<file path="src/rtl/i2s_pkg.sv">
// i2s_pkg: framing constants and parameter legality checks shared by the I2S transmitter and receiver.
package i2s_pkg;
  localparam logic [7:0] CLK_DIVISION_DEF    = 8'd14;
  localparam logic [7:0] AUDIO_WORD_LEN_DEF  = 8'd24;
  localparam logic [7:0] AUDIO_FRAME_LEN_DEF = 8'd64;

  function automatic logic [7:0] bclk_half(input logic [7:0] div);
    return (div >> 1) - 8'd1;
  endfunction

  function automatic logic [7:0] frame_half(input logic [7:0] len);
    return len >> 1;
  endfunction

  // Each channel slot must hold the delay bit plus the whole word.
  function automatic logic params_ok(input logic [7:0] div, input logic [7:0] word,
                                     input logic [7:0] frame);
    return !div[0] && div >= 8'd4 && word >= 8'd2 && !frame[0] &&
           {1'b0, frame >> 1} >= {1'b0, word} + 9'd1;
  endfunction
endpackage

</file>
<file path="src/rtl/i2s_clk_gen.sv">
// i2s_clk_gen: BCLK/LRCLK generation and frame bit counter; fe_o marks the BCLK falling-edge cycle.
module i2s_clk_gen import i2s_pkg::*; #(
  parameter logic [7:0] CLK_DIVISION    = CLK_DIVISION_DEF,
  parameter logic [7:0] AUDIO_FRAME_LEN = AUDIO_FRAME_LEN_DEF
) (
  input  logic       clk_i,
  input  logic       rst_ni,
  input  logic       enable_i,
  output logic       bclk_o,
  output logic       lrclk_o,
  output logic       fe_o,
  output logic [7:0] nxt_idx_o
);
  localparam logic [7:0] HALF  = bclk_half(CLK_DIVISION);
  localparam logic [7:0] FHALF = frame_half(AUDIO_FRAME_LEN);

  logic [7:0] div_q, idx_q;
  logic       bclk_q, lr_q, tick;

  assign tick      = enable_i && div_q == 8'd0;
  assign fe_o      = tick && bclk_q;
  assign nxt_idx_o = (idx_q == AUDIO_FRAME_LEN - 8'd1) ? 8'd0 : idx_q + 8'd1;
  assign bclk_o    = bclk_q;
  assign lrclk_o   = lr_q;

  always_ff @(posedge clk_i or negedge rst_ni) begin
    if (!rst_ni) begin
      div_q  <= HALF;
      bclk_q <= 1'b0;
      lr_q   <= 1'b1;
      idx_q  <= AUDIO_FRAME_LEN - 8'd1;
    end else if (enable_i) begin
      div_q <= tick ? HALF : div_q - 8'd1;
      if (tick) bclk_q <= ~bclk_q;
      if (fe_o) begin
        idx_q <= nxt_idx_o;
        lr_q  <= nxt_idx_o >= FHALF;
      end
    end
  end
endmodule

</file>
<file path="src/rtl/i2s_transmitter.sv">
// i2s_transmitter: I2S master transmitter with a one-entry stereo holding register.
module i2s_transmitter import i2s_pkg::*; #(
  parameter logic [7:0] CLK_DIVISION    = CLK_DIVISION_DEF,
  parameter logic [7:0] AUDIO_WORD_LEN  = AUDIO_WORD_LEN_DEF,
  parameter logic [7:0] AUDIO_FRAME_LEN = AUDIO_FRAME_LEN_DEF
) (
  input  logic                      clk_i,
  input  logic                      rst_ni,
  input  logic                      enable_i,
  input  logic [AUDIO_WORD_LEN-1:0] left_data_i,
  input  logic [AUDIO_WORD_LEN-1:0] right_data_i,
  input  logic                      sample_valid_i,
  output logic                      sample_ready_o,
  output logic                      bclk_o,
  output logic                      lrclk_o,
  output logic                      audio_data_o,
  output logic                      frame_start_o,
  output logic                      underrun_o
);
  localparam logic [7:0] FHALF = frame_half(AUDIO_FRAME_LEN);

  if (!params_ok(CLK_DIVISION, AUDIO_WORD_LEN, AUDIO_FRAME_LEN)) begin : g_bad_params
    $error("i2s_transmitter: illegal CLK_DIVISION/AUDIO_WORD_LEN/AUDIO_FRAME_LEN");
  end

  logic [AUDIO_WORD_LEN-1:0] hold_l_q, hold_r_q, shift_l_q, shift_r_q, sel_w;
  logic [7:0] nxt_idx, h, off;
  logic fe, chan, load, accept, bit_d, ready_d;
  logic ready_q, data_q, fs_q, ur_q;

  i2s_clk_gen #(.CLK_DIVISION(CLK_DIVISION), .AUDIO_FRAME_LEN(AUDIO_FRAME_LEN)) u_clk_gen (
    .clk_i(clk_i), .rst_ni(rst_ni), .enable_i(enable_i), .bclk_o(bclk_o),
    .lrclk_o(lrclk_o), .fe_o(fe), .nxt_idx_o(nxt_idx)
  );

  // Slot h carries word bit AUDIO_WORD_LEN-h; h==0 is the I2S delay bit.
  always_comb begin
    chan    = nxt_idx >= FHALF;
    h       = chan ? nxt_idx - FHALF : nxt_idx;
    off     = AUDIO_WORD_LEN - h;
    sel_w   = (chan ? shift_r_q : shift_l_q) >> off;
    bit_d   = h != 8'd0 && h <= AUDIO_WORD_LEN && sel_w[0];
    load    = fe && nxt_idx == 8'd0;
    accept  = sample_valid_i && ready_q;
    ready_d = accept ? 1'b0 : (load ? 1'b1 : ready_q);
  end

  always_ff @(posedge clk_i or negedge rst_ni) begin
    if (!rst_ni) begin
      hold_l_q  <= '0;
      hold_r_q  <= '0;
      shift_l_q <= '0;
      shift_r_q <= '0;
      ready_q   <= 1'b1;
      data_q    <= 1'b0;
      fs_q      <= 1'b0;
      ur_q      <= 1'b0;
    end else begin
      if (accept) begin
        hold_l_q <= left_data_i;
        hold_r_q <= right_data_i;
      end
      if (load) begin
        shift_l_q <= ready_q ? '0 : hold_l_q;
        shift_r_q <= ready_q ? '0 : hold_r_q;
      end
      if (fe) data_q <= bit_d;
      ready_q <= ready_d;
      fs_q    <= load;
      ur_q    <= load && ready_q;
    end
  end

  assign sample_ready_o = ready_q;
  assign audio_data_o   = data_q;
  assign frame_start_o  = fs_q;
  assign underrun_o     = ur_q;
endmodule

</file>
<file path="config.mk">
export PLATFORM = asap7
export DESIGN_NAME = i2s_transmitter
export DESIGN_NICKNAME = d
export VERILOG_FILES = /design/src/rtl/i2s_pkg.sv /design/src/rtl/i2s_clk_gen.sv /design/src/rtl/i2s_transmitter.sv
export SDC_FILE = /design/constraint.sdc
export NUM_CORES = 1
export LEC_CHECK = 0
export BUFFER_PORTS_ARGS = -buffer_cell BUFx2_ASAP7_75t_R
export CAP_MARGIN = 30
export CORE_MARGIN = 1
export CORE_UTILIZATION = 54
export CORNER = TC
export CTS_CLUSTER_SIZE = 30
export DETAILED_ROUTE_END_ITERATION = 12
export PLACE_DENSITY_LB_ADDON = 0.08
export SETUP_SLACK_MARGIN = 10.0
export SLEW_MARGIN = 20
export SYNTH_ARGS = -nofsm -noshare
export SYNTH_HDL_FRONTEND = slang
export SYNTH_SLANG_ARGS = --single-unit
export TNS_END_PERCENT = 5
</file>
<file path="constraint.sdc">
# times in ps, capacitances in fF
create_clock -name clk_i -period 380 [get_ports clk_i]
set_input_delay 38 -clock clk_i [delete_from_list [all_inputs] [get_ports clk_i]]
set_output_delay 38 -clock clk_i [all_outputs]
set_load 5 [all_outputs]
</file>
After elaboration in Yosys (flattened, before gate mapping)
Index checks and enable logic that the tools add are counted.
{ "word_totals": {"word_cells": 42, "ff_bits": 118, "output_inout_bits": 6} }
{ "classes": {"bitwise_logic": 1, "n_eq_ne": 1, "n_lt_le_gt_ge": 2, "muxes": 8, "n_addsub": 4, "n_shift": 1, "reduce_logical": 13} }
{ "op_table": {"columns": ["operator", "n"], "rows": [
  ["two-way mux 24 bit", 3],
  ["two-way mux 8 bit", 3],
  ["right shift 24 x 8 -> 1 bit", 1],
  ["logical NOT 8 bit", 2],
  ["adder 8 x 1 -> 8 bit, second input constant", 1],
  ["equality test 8 x 6 -> 1 bit, second input constant", 1],
  ["greater-or-equal comparator 8 x 6 -> 1 bit, second input constant", 1],
  ["less-or-equal comparator 8 x 5 -> 1 bit, second input constant", 1],
  ["nonzero test 8 bit", 1],
  ["subtractor 5 x 8 -> 8 bit, first input constant", 1],
  ["subtractor 8 x 1 -> 8 bit, second input constant", 1],
  ["subtractor 8 x 6 -> 8 bit, second input constant", 1],
  ["logical AND 1 bit", 7],
  ["AND reduction 2 bit", 2],
  ["two-way mux 1 bit", 2],
  ["nonzero test 2 bit", 1],
  ["NOT 1 bit", 1]
]} }

Logic depth before layout (Yosys ltp)
Gate-level depths: netlist of the first run.
{ "depth": {"depth_word": 7, "mapped_depth": 11} }

Cells and area by module
Synthesis of the first run repeated with hierarchy kept, for this count alone.
{ "unflattened": {"hier_cells": 528, "area_unflattened_um2": 84.579} }
{ "by_module_without_submodules": {"columns": ["module", "n_inst", "area_per_inst_um2", "cells_per_inst", "seq_area_each_um2"], "rows": [
  ["i2s_transmitter", 1, 70.232, 439, 37.908],
  ["i2s_clk_gen", 1, 14.347, 89, 6.823]
]} }

Worst setup path after synthesis of the first run
OpenSTA, ideal clock, no wires.
{ "synth_path": {"kind": "register to register", "from": "register u_clk_gen.idx_q[4]", "to": "register data_q, in the netlist audio_data_o", "path_stages_with_launch": 11, "t_arrival_ps": 369.9, "setup_time_ps": 19.0, "setup_slack_ps": -8.9, "path_cell_list": "DFFASRHQNx1 -> BUFx6f -> OR5x1 -> XOR2x2 -> OAI21x1 -> BUFx2 -> OR3x1 -> AND3x1 -> OA211x2 -> AOI211x1 -> OA31x2"} }
{ "synth_between": {"elab_chain_cells": 7, "word_cells_on_any_way": 13, "classes_between": "add/sub: 3; order compare: 2; eq/ne: 1; shift: 1; mux: 3; reduce/logical: 3"} }
{ "synth_lines": {"columns": ["element", "line_no", "text"], "rows": [
  ["start: declaration", "i2s_clk_gen.sv:17", "logic [7:0] div_q, idx_q;"],
  ["start signal: assignment", "i2s_clk_gen.sv:31", "idx_q <= AUDIO_FRAME_LEN - 8'd1;"],
  ["start signal: assignment", "i2s_clk_gen.sv:36", "idx_q <= nxt_idx_o;"],
  ["adder 8 x 1 -> 8 bit or equality test 8 x 6 -> 1 bit (tied branches)", "i2s_clk_gen.sv:22", "assign nxt_idx_o = (idx_q == AUDIO_FRAME_LEN - 8'd1) ? 8'd0 : idx_q + 8'd1;"],
  ["two-way mux 8 bit (*)", "i2s_clk_gen.sv:22", null],
  ["subtractor 8 x 6 -> 8 bit or greater-or-equal comparator 8 x 6 -> 1 bit (tied branches)", "i2s_transmitter.sv:39, i2s_transmitter.sv:38", null],
  ["two-way mux 8 bit", "i2s_transmitter.sv:39", "h = chan ? nxt_idx - FHALF : nxt_idx;"],
  ["subtractor 5 x 8 -> 8 bit (tied with other cells)", "i2s_transmitter.sv:40", "off = AUDIO_WORD_LEN - h;"],
  ["right shift 24 x 8 -> 1 bit or logical AND 1 bit (tied branches)", "i2s_transmitter.sv:41, i2s_transmitter.sv:42", null],
  ["logical AND 1 bit (*)", "i2s_transmitter.sv:42", "bit_d = h != 8'd0 && h <= AUDIO_WORD_LEN && sel_w[0];"],
  ["end signal: assignment", "i2s_transmitter.sv:67", "if (fe) data_q <= bit_d;"],
  ["end: declaration", "i2s_transmitter.sv:29", "logic ready_q, data_q, fs_q, ur_q;"]
]} }
Every way passes the cells marked *; elsewhere a longest branch is shown, timed or not.
A chain may end at the register's enable or synchronous reset.

Worst setup path in the final report of the first run
{ "layout_path": {"from": "register u_clk_gen.idx_q[0]", "to": "register data_q, in the netlist audio_data_o"} }
Same word-level chain as after synthesis.

==> results of run 1 <==
-- cell type report --
type | instances | area (µm²)
tie | 118 | 5.16
clock buffer | 26 | 4.93
timing repair buffer | 187 | 14.5
inverter | 20 | 0.875
clock inverter | 5 | 0.394
multi-input combinational | 331 | 32.8
tap | 90 | 2.62
sequential | 118 | 44.7
fill | 757 | 42.2
-- worst max-delay path, cell delays in order, from the launching register on --
cell and delay [ps]:
DFFASRHQNx1_ASAP7_75t_R 60, OR5x1_ASAP7_75t_R 60, XOR2x2_ASAP7_75t_R 35, BUFx6f_ASAP7_75t_R 19
OA21x2_ASAP7_75t_R 32, BUFx6f_ASAP7_75t_R 24, OR3x1_ASAP7_75t_R 28, OA211x2_ASAP7_75t_R 36
AOI21x1_ASAP7_75t_R 12, AO221x1_ASAP7_75t_R 21, OA31x2_ASAP7_75t_R 28
-- timing repair --
| item | 4_1_cts | 5_1_grt |
|---|---|---|
| pin swaps | 7 | 1 |
| setup buffers | 5 | 1 |
| hold buffers | 100 | 0 |
| resized for setup | 2 | 0 |
| hold endpoints to repair | 91 | 0 |
| gates cloned | 1 | 0 |
| endpoints found under the setup margin | 1 | 1 |
-- cells in the final DEF, fill, tap and decap left out, drive strengths merged, types with 4 or more instances in the layout --
cell / instances
AND2: 18
AND3: 4
AO21: 70
AOI21: 8
BUF: 213
DFFASRHQN: 118
INV: 25
NAND2: 9
NOR2: 57
OA211: 12
OAI21: 53
OR2: 7
OR3: 64
TIEHI: 118
XNOR2: 8
-- where the power goes --
group	internal (mW)	total (mW)	switching, mW
clock	0.268	0.415	0.147
combinational	0.0966	0.168	0.0715
sequential	0.405	0.455	0.0498
-- synthesized netlist by cell type, drive strengths merged (2+ instances only) --
master / n / area, µm²
OAI21: 53 / 6.18
AO221: 2 / 0.292
BUF: 32 / 2.70
AND3: 4 / 0.350
AO21: 70 / 6.12
XNOR2: 8 / 1.28
DFFASRHQN: 118 / 44.7
INV: 20 / 0.875
OA211: 12 / 1.40
OR2: 7 / 0.612
NAND2: 9 / 0.787
AOI21: 8 / 0.933
AND4: 2 / 0.204
OR4: 3 / 0.306
OR3: 64 / 5.60
AND2: 18 / 1.57
XOR2: 2 / 0.321
NOR2: 57 / 4.99
OA21: 3 / 0.306
-- path summary, 6_finish.rpt --
path                                                 from                             end  slack [ps]  cells past startpoint
min                                              enable_i  u_clk_gen.div_q[0]$_DFFE_PN0P_           3                      4
min in group asynchronous                          rst_ni  u_clk_gen.div_q[0]$_DFFE_PN0P_           9                      3
max reg2reg                u_clk_gen.idx_q[0]$_DFFE_PN1P_        audio_data_o$_DFFE_PN0P_           4                     10
min reg2reg                      shift_r_q[7]$_DFFE_PN0P_        shift_r_q[7]$_DFFE_PN0P_          56                      1
max                        u_clk_gen.idx_q[0]$_DFFE_PN1P_        audio_data_o$_DFFE_PN0P_           4                     10
max in group asynchronous                          rst_ni        shift_l_q[4]$_DFFE_PN0P_         251                      4
-- metal layers --
| metal | share of wire | global-route usage | wire [µm] |
|---|---|---|---|
| M2 | 0.37 | 0.227 | 581 |
| M3 | 0.50 | 0.188 | 784 |
| M4 | 0.078 | 0.0294 | 122 |
| M5 | 0.042 | 0.0399 | 66 |
| M6 | 0 | 0 | 0 |
| M7 | 0 | 0 | 0 |
-- registers in the layout, summed over array words and instances, names as in the netlist --
| register | cells |
|---|---|
| frame_start_o | 1 |
| u_clk_gen.idx_q | 8 |
| shift_l_q | 24 |
| u_clk_gen.bclk_o | 1 |
| underrun_o | 1 |
| audio_data_o | 1 |
| hold_r_q | 24 |
| sample_ready_o | 1 |
| u_clk_gen.lrclk_o | 1 |
| hold_l_q | 24 |
| shift_r_q | 24 |
| u_clk_gen.div_q | 8 |
-- per-stage QoR --
stage,hold WS [ps],std cells
2_1_floorplan,11.3,619
3_3_place_gp,56.8,757
3_5_place_dp,56.4,757
4_1_cts,1.26,894
5_1_grt,0.0104,895
6_report,3.24,895
-- cells by family (layout without fill, tap and decap cells) --
family / count (synthesis) / count (layout)
and+or+nand+nor: 166 / 166
AOI/OAI and AO/OA: 155 / 155
DFF: 118 / 118
buffers and inverters: 52 / 238
xor gates and xnor gates: 10 / 10
other: 1 / 118
==> impl_table.tex, run 1 <==
\begin{tabular}{lr}
\hline
Metric & Value \\
\hline
\multicolumn{2}{l}{\textbf{Timing}} \\
\quad Hold violation count in the final report & 0 \\
\quad Worst Skew & 4.65 ps \\
\quad Final-layout setup total negative slack & 0 ps \\
\quad Shortest period the worst path allows & 376 ps \\
\quad Setup repair after global routing missed its margin & yes \\
\quad Actual slew at the worst max-slew pin & 179 ps \\
\quad Achievable frequency & 2660 MHz \\
\quad Max Slew Vio Count & 0 \\
\quad Least setup slack across all paths after layout & 3.92 ps \\
\quad Final Setup Violations & 0 \\
\quad Final clock period utilization by the worst path & 0.990 \\
\quad Slew margin rel. & 0.442 \\
\multicolumn{2}{l}{\textbf{Global route}} \\
\quad Combined global-route utilization of all metal layers & 0.0982 \\
\quad Maximum number of pins on one net before global-route repair & 50 \\
\quad First-pass GRT wire length & 2610 µm \\
\quad Vias in the first global route & 5454 \\
\quad GRT overflow & 0 \\
\multicolumn{2}{l}{\textbf{Clocking}} \\
\quad TritonCTS Buffers & 17 \\
\quad Clock Pin Slew Worst Setup and Hold Paths & 13 ps \\
\quad \# H-tree levels & 4 \\
\quad Clock Tree Root & BUFx4\_ASAP7\_75t\_R \\
\quad Count of clock tree sinks & 118 \\
\quad TritonCTS clock tree & done \\
\quad Max clock buf depth & 2 \\
\quad Worst-Skew Late Latency & 83 ps \\
\multicolumn{2}{l}{\textbf{Floorplan}} \\
\quad Placement Rows & 45 \\
\quad Core area & 148 µm² \\
\quad Area enclosed by the die boundary & 203 µm² \\
\quad Number of top-level pins & 58 \\
\quad Chip width & 14.3 µm \\
\quad Starting Density & 0.547 \\
\quad Die Y-Extent & 14.3 µm \\
\multicolumn{2}{l}{\textbf{Logic synthesis}} \\
\quad Mapped Avg Cell Area & 0.162 µm² \\
\quad Netlist area before placement & 81.2 µm² \\
\quad Post-Syn Instances & 502 \\
\quad Main synth FF type & DFFASRHQNx1\_ASAP7\_75t\_R \\
\quad Post-synthesis compound-gate area fraction & 0.204 \\
\quad Adder and majority cell fraction of the synthesized area & 0 \\
\quad Total number of yosys warnings & 1 \\
\quad Count of cell types in the netlist & 30 \\
\quad Share of synthesized registers carrying an async set or reset & 1.00 \\
\quad Seq/Total Area, Yosys & 0.551 \\
\quad Count of state elements after synthesis & 118 \\
\quad XOR/XNOR share of the synthesized area & 0.0198 \\
\quad Simple-gate area share of the yosys netlist & 0.181 \\
\quad Combinational family with the most area after synthesis & compound AO/OA/AOI/OAI gates \\
\multicolumn{2}{l}{\textbf{Place}} \\
\quad Port-buffer cells & 57 \\
\quad Detailed-placement wirelength estimate & 1060 µm \\
\quad Pre-CTS setup slack & -4.70 ps \\
\quad Dpl cell area & 92.7 µm² \\
\quad Final Wtd Congestion & 0.597 \\
\multicolumn{2}{l}{\textbf{Routing}} \\
\quad Via-to-Cell Ratio & 6.51 \\
\quad Final wirelength & 1560 µm \\
\quad Post-route ant nets & 0 \\
\quad Via count & 5828 \\
\quad Final routed wire length divided by cell count & 1.74 µm \\
\quad DRC violation count after routing & 0 \\
\quad DRC violation total after the first TritonRoute iteration & 130 \\
\quad Drt pass-1 iters & 4 \\
\multicolumn{2}{l}{\textbf{Power and ir drop}} \\
\quad Leakage power & 85.5 nW \\
\quad Power density over the cells & 9790 nW/µm² \\
\quad Maximum ir drop on the vdd rail & 3.41 mV \\
\quad Final total power & 1.04 mW \\
\multicolumn{2}{l}{\textbf{Final layout}} \\
\quad Ant. Diodes & 0 \\
\quad Fraction of final layout cells sized beyond drive strength 1 & 0.338 \\
\quad Number of nets in the final layout & 845 \\
\quad Signed area change from the synthesized netlist to the final layout & 30.7\% \\
\quad End-of-flow core utilization & 0.715 \\
\quad Non-Filler Cell Area, Final & 106 µm² \\
\multicolumn{2}{l}{\textbf{Worst hold path}} \\
\quad Type of the worst min-delay path & in -> reg \\
\multicolumn{2}{l}{\textbf{Critical path}} \\
\quad Type of destination of the critical path & flip-flop \\
\quad Data required time of the worst path & 443 ps \\
\quad Data arrival time of the critical path & 439 ps \\
\quad Maximum net fanout on the critical path & 6 \\
\quad Crit start category & flip-flop \\
\quad Crit path kind & reg -> reg \\
\multicolumn{2}{l}{\textbf{Flow run}} \\
\quad Number of max-cap violations & 0 \\
\multicolumn{2}{l}{\textbf{Outcome}} \\
\quad Status & completed \\
\hline
\end{tabular}
No activity file was read; power rests on OpenSTA's default activity.
==> inputs of run 2 (changes only) <==
PLACE_DENSITY = 0.78   (was default)
PLACE_DENSITY_LB_ADDON = default   (was 0.08)
SLEW_MARGIN = default   (was 20)
SYNTH_HIERARCHICAL = 1   (was default)
SYNTH_MINIMUM_KEEP_SIZE = 0   (was default)
==> impl_table.tex, run 2 <==
\begin{tabular}{lr}
\hline
Metric & Value \\
\hline
\multicolumn{2}{l}{\textbf{Logic synthesis}} \\
\quad Cell with the most instances after synthesis & DFFASRHQNx1\_ASAP7\_75t\_R \\
\quad Share of synthesized registers carrying an async set or reset & 1.00 (unchanged) \\
\quad Seq/Total Area, Yosys & 0.529 (-0.0222) \\
\quad Mapped Avg Cell Area & 0.160 µm² (-0.93\%) \\
\quad Count of cell types in the netlist & 41 (+37\%) \\
\quad Synth top cells by count & 118 x DFFASRHQNx1\_ASAP7\_75t\_R, 59 x NOR2x1\_ASAP7\_75t\_R, 58 x OR3x1\_ASAP7\_75t\_R \\
\quad Main synth FF type & DFFASRHQNx1\_ASAP7\_75t\_R \\
\quad Post-Syn Instances & 528 (+5.2\%) \\
\quad Count of state elements after synthesis & 118 (unchanged) \\
\quad Area contributors post-synth & DFFASRHQNx1\_ASAP7\_75t\_R 53\%, OAI21x1\_ASAP7\_75t\_R 7.0\%, NOR2x1\_ASAP7\_75t\_R 6.1\%, OR3x1\_ASAP7\_75t\_R 6.0\%, AO21x1\_ASAP7\_75t\_R 5.8\% \\
\quad Area fraction of the dominant cell type after synthesis & 0.529 (-0.0222) \\
\quad Netlist area before placement & 84.6 µm² (+4.2\%) \\
\quad Leading area contributor after synthesis & DFFASRHQNx1\_ASAP7\_75t\_R \\
\quad Total number of yosys warnings & 33 (+32) \\
\multicolumn{2}{l}{\textbf{Global route}} \\
\quad Vias in the first global route & 5900 (+8.2\%) \\
\quad GRT overflow & 0 (unchanged) \\
\quad Maximum number of pins on one net before global-route repair & 58 (+16\%) \\
\quad Combined global-route utilization of all metal layers & 0.102 (+0.00422) \\
\quad First-pass GRT wire length & 2790 µm (+6.9\%) \\
\multicolumn{2}{l}{\textbf{Timing}} \\
\quad Worst Skew & 5.77 ps (+1.12 ps) \\
\quad Final Setup Violations & 50 (+50) \\
\quad Least setup slack across all paths after layout & -29.9 ps (-33.8 ps) \\
\quad Shortest period the worst path allows & 410 ps (+33.8 ps) \\
\quad Slew margin rel. & 0.354 (-0.0876) \\
\quad Actual slew at the worst max-slew pin & 207 ps (+28.0 ps) \\
\quad Max Slew Vio Count & 0 (unchanged) \\
\quad Setup repair after global routing missed its margin & yes \\
\quad Final clock period utilization by the worst path & 1.08 (+0.0889) \\
\quad Final-layout setup total negative slack & -370 ps (-370 ps) \\
\quad Hold violation count in the final report & 0 (unchanged) \\
\quad Achievable frequency & 2440 MHz (-8.2\%) \\
\quad Post-Route Hold Slack & 9.00 ps (+5.76 ps) \\
\multicolumn{2}{l}{\textbf{Critical path}} \\
\quad Data required time of the worst path & 453 ps (+11 ps) \\
\quad Setup crit start & u\_clk\_gen/idx\_q[1]\$\_DFFE\_PN1P\_ \\
\quad Crit start category & flip-flop \\
\quad Maximum net fanout on the critical path & 5 (-1) \\
\quad Crit path kind & reg -> reg \\
\quad Type of destination of the critical path & flip-flop \\
\quad Data arrival time of the critical path & 483 ps (+45 ps) \\
\quad FF-to-FF Start & u\_clk\_gen/idx\_q[1]\$\_DFFE\_PN1P\_ \\
\multicolumn{2}{l}{\textbf{Routing}} \\
\quad DRC violation total after the first TritonRoute iteration & 158 (+22\%) \\
\quad M3 WL & 907 µm (+16\%) \\
\quad Routed length on M4 & 165 µm (+35\%) \\
\quad Final routed wire length divided by cell count & 1.80 µm (+3.9\%) \\
\quad Post-route ant nets & 0 (unchanged) \\
\quad Via-to-Cell Ratio & 6.51 (about the same) \\
\quad Drt pass-1 iters & 5 (+1) \\
\quad DRC violation count after routing & 0 (unchanged) \\
\quad Via count & 6103 (+4.7\%) \\
\quad M2 layer wirelength in the final routing & 579 µm (-0.34\%) \\
\quad Final wirelength & 1690 µm (+8.7\%) \\
\multicolumn{2}{l}{\textbf{Floorplan}} \\
\quad Placement Rows & 46 (+2.2\%) \\
\quad Area enclosed by the die boundary & 211 µm² (+3.6\%) \\
\quad Chip width & 14.5 µm (+1.8\%) \\
\quad Starting Density & 0.546 (-0.00147) \\
\quad Number of top-level pins & 58 (unchanged) \\
\quad Core area & 155 µm² (+4.5\%) \\
\quad Die Y-Extent & 14.5 µm (+1.8\%) \\
\multicolumn{2}{l}{\textbf{Final layout}} \\
\quad End-of-flow core utilization & 0.721 (+0.00582) \\
\quad Number of nets in the final layout & 885 (+4.7\%) \\
\quad Signed area change from the synthesized netlist to the final layout & 32.1\% \\
\quad Combined area of the multi-input logic cells & 35.3 µm² (+7.5\%) \\
\quad Total of fill cells in the finished design & 668 (-12\%) \\
\quad Most frequent standard cell in the layout excluding fill and tap cells & BUFx2\_ASAP7\_75t\_R \\
\quad Fraction of final layout cells sized beyond drive strength 1 & 0.370 (+0.0325) \\
\quad Combined flip-flop and latch cell area & 44.7 µm² (unchanged) \\
\quad Non-Filler Cell Area, Final & 112 µm² (+5.3\%) \\
\quad Ant. Diodes & 0 (unchanged) \\
\quad Most used cells in the layout excluding fill and tap cells & 156 x BUFx2\_ASAP7\_75t\_R, 118 x DFFASRHQNx1\_ASAP7\_75t\_R, 118 x TIEHIx1\_ASAP7\_75t\_R \\
\multicolumn{2}{l}{\textbf{Clocking}} \\
\quad Worst-Skew Late Latency & 83 ps (about the same) \\
\quad Max clock buf depth & 2 (unchanged) \\
\quad Count of clock tree sinks & 118 (unchanged) \\
\quad TritonCTS Buffers & 17 (unchanged) \\
\quad Clock Tree Root & BUFx4\_ASAP7\_75t\_R \\
\quad TritonCTS clock tree & done \\
\quad \# H-tree levels & 4 (unchanged) \\
\quad Clock Pin Slew Worst Setup and Hold Paths & 14 ps (about the same) \\
\multicolumn{2}{l}{\textbf{Power and ir drop}} \\
\quad Power density over the cells & 9680 nW/µm² (-1.1\%) \\
\quad Leakage power & 94.8 nW (+11\%) \\
\quad Maximum ir drop on the vdd rail & 4.17 mV (+22\%) \\
\multicolumn{2}{l}{\textbf{Outcome}} \\
\quad Violations in the final reports & setup timing \\
\quad Status & complete, but fails checks \\
\multicolumn{2}{l}{\textbf{Flow run}} \\
\quad Number of max-cap violations & 0 (unchanged) \\
\multicolumn{2}{l}{\textbf{Place}} \\
\quad Pre-CTS setup slack & -29.9 ps (-25.2 ps) \\
\quad Detailed-placement wirelength estimate & 1100 µm (+3.6\%) \\
\quad Port-buffer cells & 57 (unchanged) \\
\quad Final Wtd Congestion & 0.555 (-7.0\%) \\
\quad Dpl cell area & 97.3 µm² (+5.0\%) \\
\multicolumn{2}{l}{\textbf{Worst hold path}} \\
\quad Type of the worst min-delay path & in -> async \\
\hline
\end{tabular}
-- run 2: cell types whose count changed after synthesis, moves of 4 or more --
cell,before,now
OA211x2_ASAP7_75t_R,12,20
AO21x1_ASAP7_75t_R,70,56
NAND2x1_ASAP7_75t_R,9,17
AOI21x1_ASAP7_75t_R,8,3
OR3x1_ASAP7_75t_R,64,58
XOR2x2_ASAP7_75t_R,2,6
INVx1_ASAP7_75t_R,20,31
AND2x2_ASAP7_75t_R,18,10
BUFx3_ASAP7_75t_R,0,4
-- run 2: metal layers --
metal,share of wire,track usage,vias up
M3,0.54,0.217,397
M7,0,0,-
M1,-,-,2305
M5,0.024,0.0256,0
M6,0,0,0
M4,0.098,0.0304,55
M2,0.34,0.225,3346
-- run 2: what timing repair did --
item / CTS / global route
pin swaps: 40 / 17
endpoints found under the setup margin: 51 / 51
resized for setup: 8 / 3
setup buffers: 8 / 0
cloned: 3 / 2
hold buffers: 98 / 2
endpoints found under the hold margin: 93 / 3
-- run 2: per-stage QoR --
stage | total power [mW] | std cells
after CTS | 1.08 | 933
after global routing | 1.11 | 937
after detailed placement | 0.619 | 793
after floorplan | 0.585 | 644
after global placement | 0.614 | 793
final | 1.08 | 937
-- run 2: path summary, 6_finish.rpt --
check,end,slack (ps),cells after the start
setup / recovery,audio_data_o$_DFFE_PN0P_,-30,10
min in group clk_i,hold_r_q[1]$_DFFE_PN0P_,10,4
setup reg to reg,audio_data_o$_DFFE_PN0P_,-30,10
max in group asynchronous,shift_r_q[17]$_DFFE_PN0P_,232,4
hold / removal,hold_r_q[22]$_DFFE_PN0P_,9,3
hold reg to reg,shift_r_q[7]$_DFFE_PN0P_,56,1
-- run 2: worst max-delay path, stage by stage, from the launching register on --
cell                     delay [ps]
DFFASRHQNx1_ASAP7_75t_R          61
OR5x1_ASAP7_75t_R                57
BUFx3_ASAP7_75t_R                26
OR4x1_ASAP7_75t_R                43
NAND2x2_ASAP7_75t_R              22
NOR3x1_ASAP7_75t_R               20
OA211x2_ASAP7_75t_R              40
OR3x1_ASAP7_75t_R                28
OA211x2_ASAP7_75t_R              36
OA221x2_ASAP7_75t_R              32
AO221x2_ASAP7_75t_R              33
-- run 2: cell type report --
class / count / share of cell area
Clock inverter: 3 / 0.00209
Sequential cell: 118 / 0.400
Tap cell: 92 / 0.0240
Timing Repair Buffer: 206 / 0.149
Tie cell: 118 / 0.0462
Inverter: 32 / 0.0129
Clock buffer: 28 / 0.0492
Multi-Input combinational cell: 340 / 0.316
-- run 2: report_power, final --
part | internal, mW | leakage [nW] | total [mW] | switching [mW]
sequential | 0.411 | 22.0 | 0.468 | 0.0569
clock | 0.298 | 8.39 | 0.447 | 0.149
combinational | 0.0937 | 64.3 | 0.167 | 0.0732
total | 0.802 | 94.8 | 1.08 | 0.279
-- run 2: cell families after synthesis --
family	share of synthesized area
and+or+nand+nor	0.194
buffers and inverters	0.0529
xor gates and xnor gates	0.0228
other	0.00103
AOI/OAI and AO/OA	0.200
DFF	0.529
==> inputs of run 3 (changes only) <==
==> constraint.sdc (replaced) <==
# times in ps, capacitances in fF
create_clock -name clk_i -period 380 [get_ports clk_i]
set_input_delay 19 -clock clk_i [delete_from_list [all_inputs] [get_ports clk_i]]
set_output_delay 19 -clock clk_i [all_outputs]
set_load 5 [all_outputs]
==> impl_table.tex, run 3 (synthesized netlist as in run 2, its figures left out) <==
\begin{tabular}{lr}
\hline
Metric & Value \\
\hline
\multicolumn{2}{l}{\textbf{Routing}} \\
\quad Drt pass-1 iters & 4 (-1) \\
\quad Via count & 6479 (+6.2\%) \\
\quad DRC violation total after the first TritonRoute iteration & 185 (+17\%) \\
\quad DRC violation count after routing & 0 (unchanged) \\
\quad Final routed wire length divided by cell count & 1.87 µm (+3.6\%) \\
\quad Final wirelength & 1850 µm (+9.3\%) \\
\quad Post-route ant nets & 0 (unchanged) \\
\quad Via-to-Cell Ratio & 6.55 (+0.58\%) \\
\multicolumn{2}{l}{\textbf{Place}} \\
\quad Port-buffer cells & 57 (unchanged) \\
\quad Pre-CTS setup slack & -29.9 ps (unchanged) \\
\quad Detailed-placement wirelength estimate & 1100 µm (unchanged) \\
\quad Final Wtd Congestion & 0.555 (unchanged) \\
\multicolumn{2}{l}{\textbf{Floorplan}} \\
\quad Area enclosed by the die boundary & 211 µm² (unchanged) \\
\quad Placement Rows & 46 (unchanged) \\
\quad Chip width & 14.5 µm (unchanged) \\
\quad Number of top-level pins & 58 (unchanged) \\
\quad Core area & 155 µm² (unchanged) \\
\quad Starting Density & 0.546 (unchanged) \\
\quad Die Y-Extent & 14.5 µm (unchanged) \\
\multicolumn{2}{l}{\textbf{Critical path}} \\
\quad Data required time of the worst path & 454 ps (about the same) \\
\quad Critical path cell sequence & OR5x1, BUFx3, OR4x1, NAND2x2, NOR3x1, OA211x2, OR3x1, OA211x2, OA221x2, AO221x2 \\
\quad Type of destination of the critical path & flip-flop \\
\quad Worst path slowest cell & DFFASRHQNx1\_ASAP7\_75t\_R \\
\quad Crit path buf inv count & 1 (unchanged) \\
\quad Maximum net fanout on the critical path & 5 (unchanged) \\
\quad Crit start category & flip-flop \\
\quad Cell with the most instances on the worst path & OA211x2\_ASAP7\_75t\_R \\
\quad Gate family responsible for the most delay along the worst path & simple AND/OR/NAND/NOR gates \\
\quad Data arrival time of the critical path & 484 ps (about the same) \\
\quad Slowest Stage Delay on Critical Path & 62 ps (about the same) \\
\quad Crit path kind & reg -> reg \\
\multicolumn{2}{l}{\textbf{Outcome}} \\
\quad Status & complete, but fails checks \\
\quad Violations in the final reports & setup timing \\
\multicolumn{2}{l}{\textbf{Power and ir drop}} \\
\quad Maximum ir drop on the vdd rail & 4.32 mV (+3.7\%) \\
\quad Final total power & 1.14 mW (+5.9\%) \\
\quad Leakage power & 98.7 nW (+4.2\%) \\
\quad Power density over the cells & 9900 nW/µm² (+2.3\%) \\
\multicolumn{2}{l}{\textbf{Clocking}} \\
\quad Count of clock tree sinks & 118 (unchanged) \\
\quad TritonCTS clock tree & done \\
\quad Clock Tree Root & BUFx4\_ASAP7\_75t\_R \\
\quad Max clock buf depth & 2 (unchanged) \\
\quad \# H-tree levels & 4 (unchanged) \\
\quad Clock Pin Slew Worst Setup and Hold Paths & 14 ps (about the same) \\
\quad TritonCTS Buffers & 17 (unchanged) \\
\quad Worst-Skew Late Latency & 84 ps (about the same) \\
\multicolumn{2}{l}{\textbf{Timing}} \\
\quad Hold violation count in the final report & 0 (unchanged) \\
\quad Shortest period the worst path allows & 410 ps (-0.188 ps) \\
\quad Max Slew Vio Count & 0 (unchanged) \\
\quad Achievable frequency & 2440 MHz (about the same) \\
\quad Post-Route Hold Slack & 4.71 ps (-4.29 ps) \\
\quad Final Setup Violations & 50 (unchanged) \\
\quad Least setup slack across all paths after layout & -29.7 ps (+0.188 ps) \\
\quad Final-layout setup total negative slack & -451 ps (-80.9 ps) \\
\quad Final clock period utilization by the worst path & 1.08 (about the same) \\
\quad Setup repair after global routing missed its margin & yes \\
\quad Worst Skew & 6.24 ps (+0.466 ps) \\
\quad Actual slew at the worst max-slew pin & 213 ps (+6.10 ps) \\
\quad Slew margin rel. & 0.335 (-0.0191) \\
\multicolumn{2}{l}{\textbf{Final layout}} \\
\quad Number of nets in the final layout & 937 (+5.9\%) \\
\quad Signed area change from the synthesized netlist to the final layout & 36.6\% \\
\quad Total of fill cells in the finished design & 632 (-5.4\%) \\
\quad Ant. Diodes & 0 (unchanged) \\
\quad Fraction of final layout cells sized beyond drive strength 1 & 0.407 (+0.0365) \\
\quad Most used cells in the layout excluding fill and tap cells & 208 x BUFx2\_ASAP7\_75t\_R, 118 x DFFASRHQNx1\_ASAP7\_75t\_R, 118 x TIEHIx1\_ASAP7\_75t\_R \\
\quad Most frequent standard cell in the layout excluding fill and tap cells & BUFx2\_ASAP7\_75t\_R \\
\multicolumn{2}{l}{\textbf{Global route}} \\
\quad GRT overflow & 0 (unchanged) \\
\quad First-pass GRT wire length & 2990 µm (+7.1\%) \\
\quad Vias in the first global route & 6171 (+4.6\%) \\
\quad Maximum number of pins on one net before global-route repair & 51 (-12\%) \\
\quad Combined global-route utilization of all metal layers & 0.112 (+0.00924) \\
\multicolumn{2}{l}{\textbf{Flow run}} \\
\quad Number of max-cap violations & 0 (unchanged) \\
\multicolumn{2}{l}{\textbf{Worst hold path}} \\
\quad Type of the worst min-delay path & in -> reg \\
\hline
\end{tabular}
run 3: metrics by stage:
stage          area (µm²)  instances   util
2_1_floorplan        89.7        644      -
3_3_place_gp         97.3        793  0.628
3_5_place_dp         97.3        793  0.628
4_1_cts               115        987  0.744
5_1_grt               116        989  0.746
6_report              116        989  0.746
run 3: area by class of cell:
type	instances	area, µm²	area share
Clock inverter	3	0.233	0.00202
Inverter	32	1.44	0.0125
Sequential cell	118	44.7	0.387
Timing Repair Buffer	258	20.5	0.177
Tie cell	118	5.16	0.0447
Clock buffer	28	5.50	0.0476
Tap cell	92	2.68	0.0232
Multi-Input combinational cell	340	35.3	0.306
run 3: path summary, 6_finish.rpt:
check,start,end,slack [ps],depth (start not counted)
max,u_clk_gen/idx_q[1]$_DFFE_PN1P_,audio_data_o$_DFFE_PN0P_,-30,10
min,enable_i,u_clk_gen/div_q[2]$_DFFE_PN1P_,5,4
max reg2reg,u_clk_gen/idx_q[1]$_DFFE_PN1P_,audio_data_o$_DFFE_PN0P_,-30,10
min reg2reg,shift_r_q[7]$_DFFE_PN0P_,shift_r_q[7]$_DFFE_PN0P_,57,1
max in group asynchronous,rst_ni,hold_r_q[23]$_DFFE_PN0P_,279,5
min in group asynchronous,rst_ni,u_clk_gen/div_q[5]$_DFFE_PN0P_,7,5
run 3: timing repair:
| action | CTS | global route |
|---|---|---|
| endpoints found under the hold margin | 104 | 0 |
| pin swaps | 40 | 19 |
| hold buffers | 152 | 0 |
| setup endpoints to repair | 51 | 51 |
| cloned | 3 | 2 |
| setup buffers | 8 | 0 |
| resized for setup | 8 | 4 |
run 3: routing by layer:
metal,part of all wire,wire [µm],global-route usage,vias up
M1,-,-,-,2409
M7,0,0,0,-
M5,0.025,47,0.0285,0
M3,0.55,1020,0.244,453
M6,0,0,0,0
M2,0.32,590,0.239,3560
M4,0.11,195,0.0307,57
run 3: report_power, final:
group | internal (mW) | leakage, nW | total [mW] | switching (mW)
Combinational | 0.137 | 68.3 | 0.226 | 0.0896
Clock | 0.298 | 8.39 | 0.449 | 0.151
Sequential | 0.411 | 22.0 | 0.469 | 0.0579
Total | 0.846 | 98.7 | 1.14 | 0.299
run 3: worst register-to-register path: stages (launching register included):
cell	delay, ps
DFFASRHQNx1_ASAP7_75t_R	62
OR5x1_ASAP7_75t_R	57
BUFx3_ASAP7_75t_R	26
OR4x1_ASAP7_75t_R	43
NAND2x2_ASAP7_75t_R	22
NOR3x1_ASAP7_75t_R	21
OA211x2_ASAP7_75t_R	40
OR3x1_ASAP7_75t_R	28
OA211x2_ASAP7_75t_R	36
OA221x2_ASAP7_75t_R	32
AO221x2_ASAP7_75t_R	33
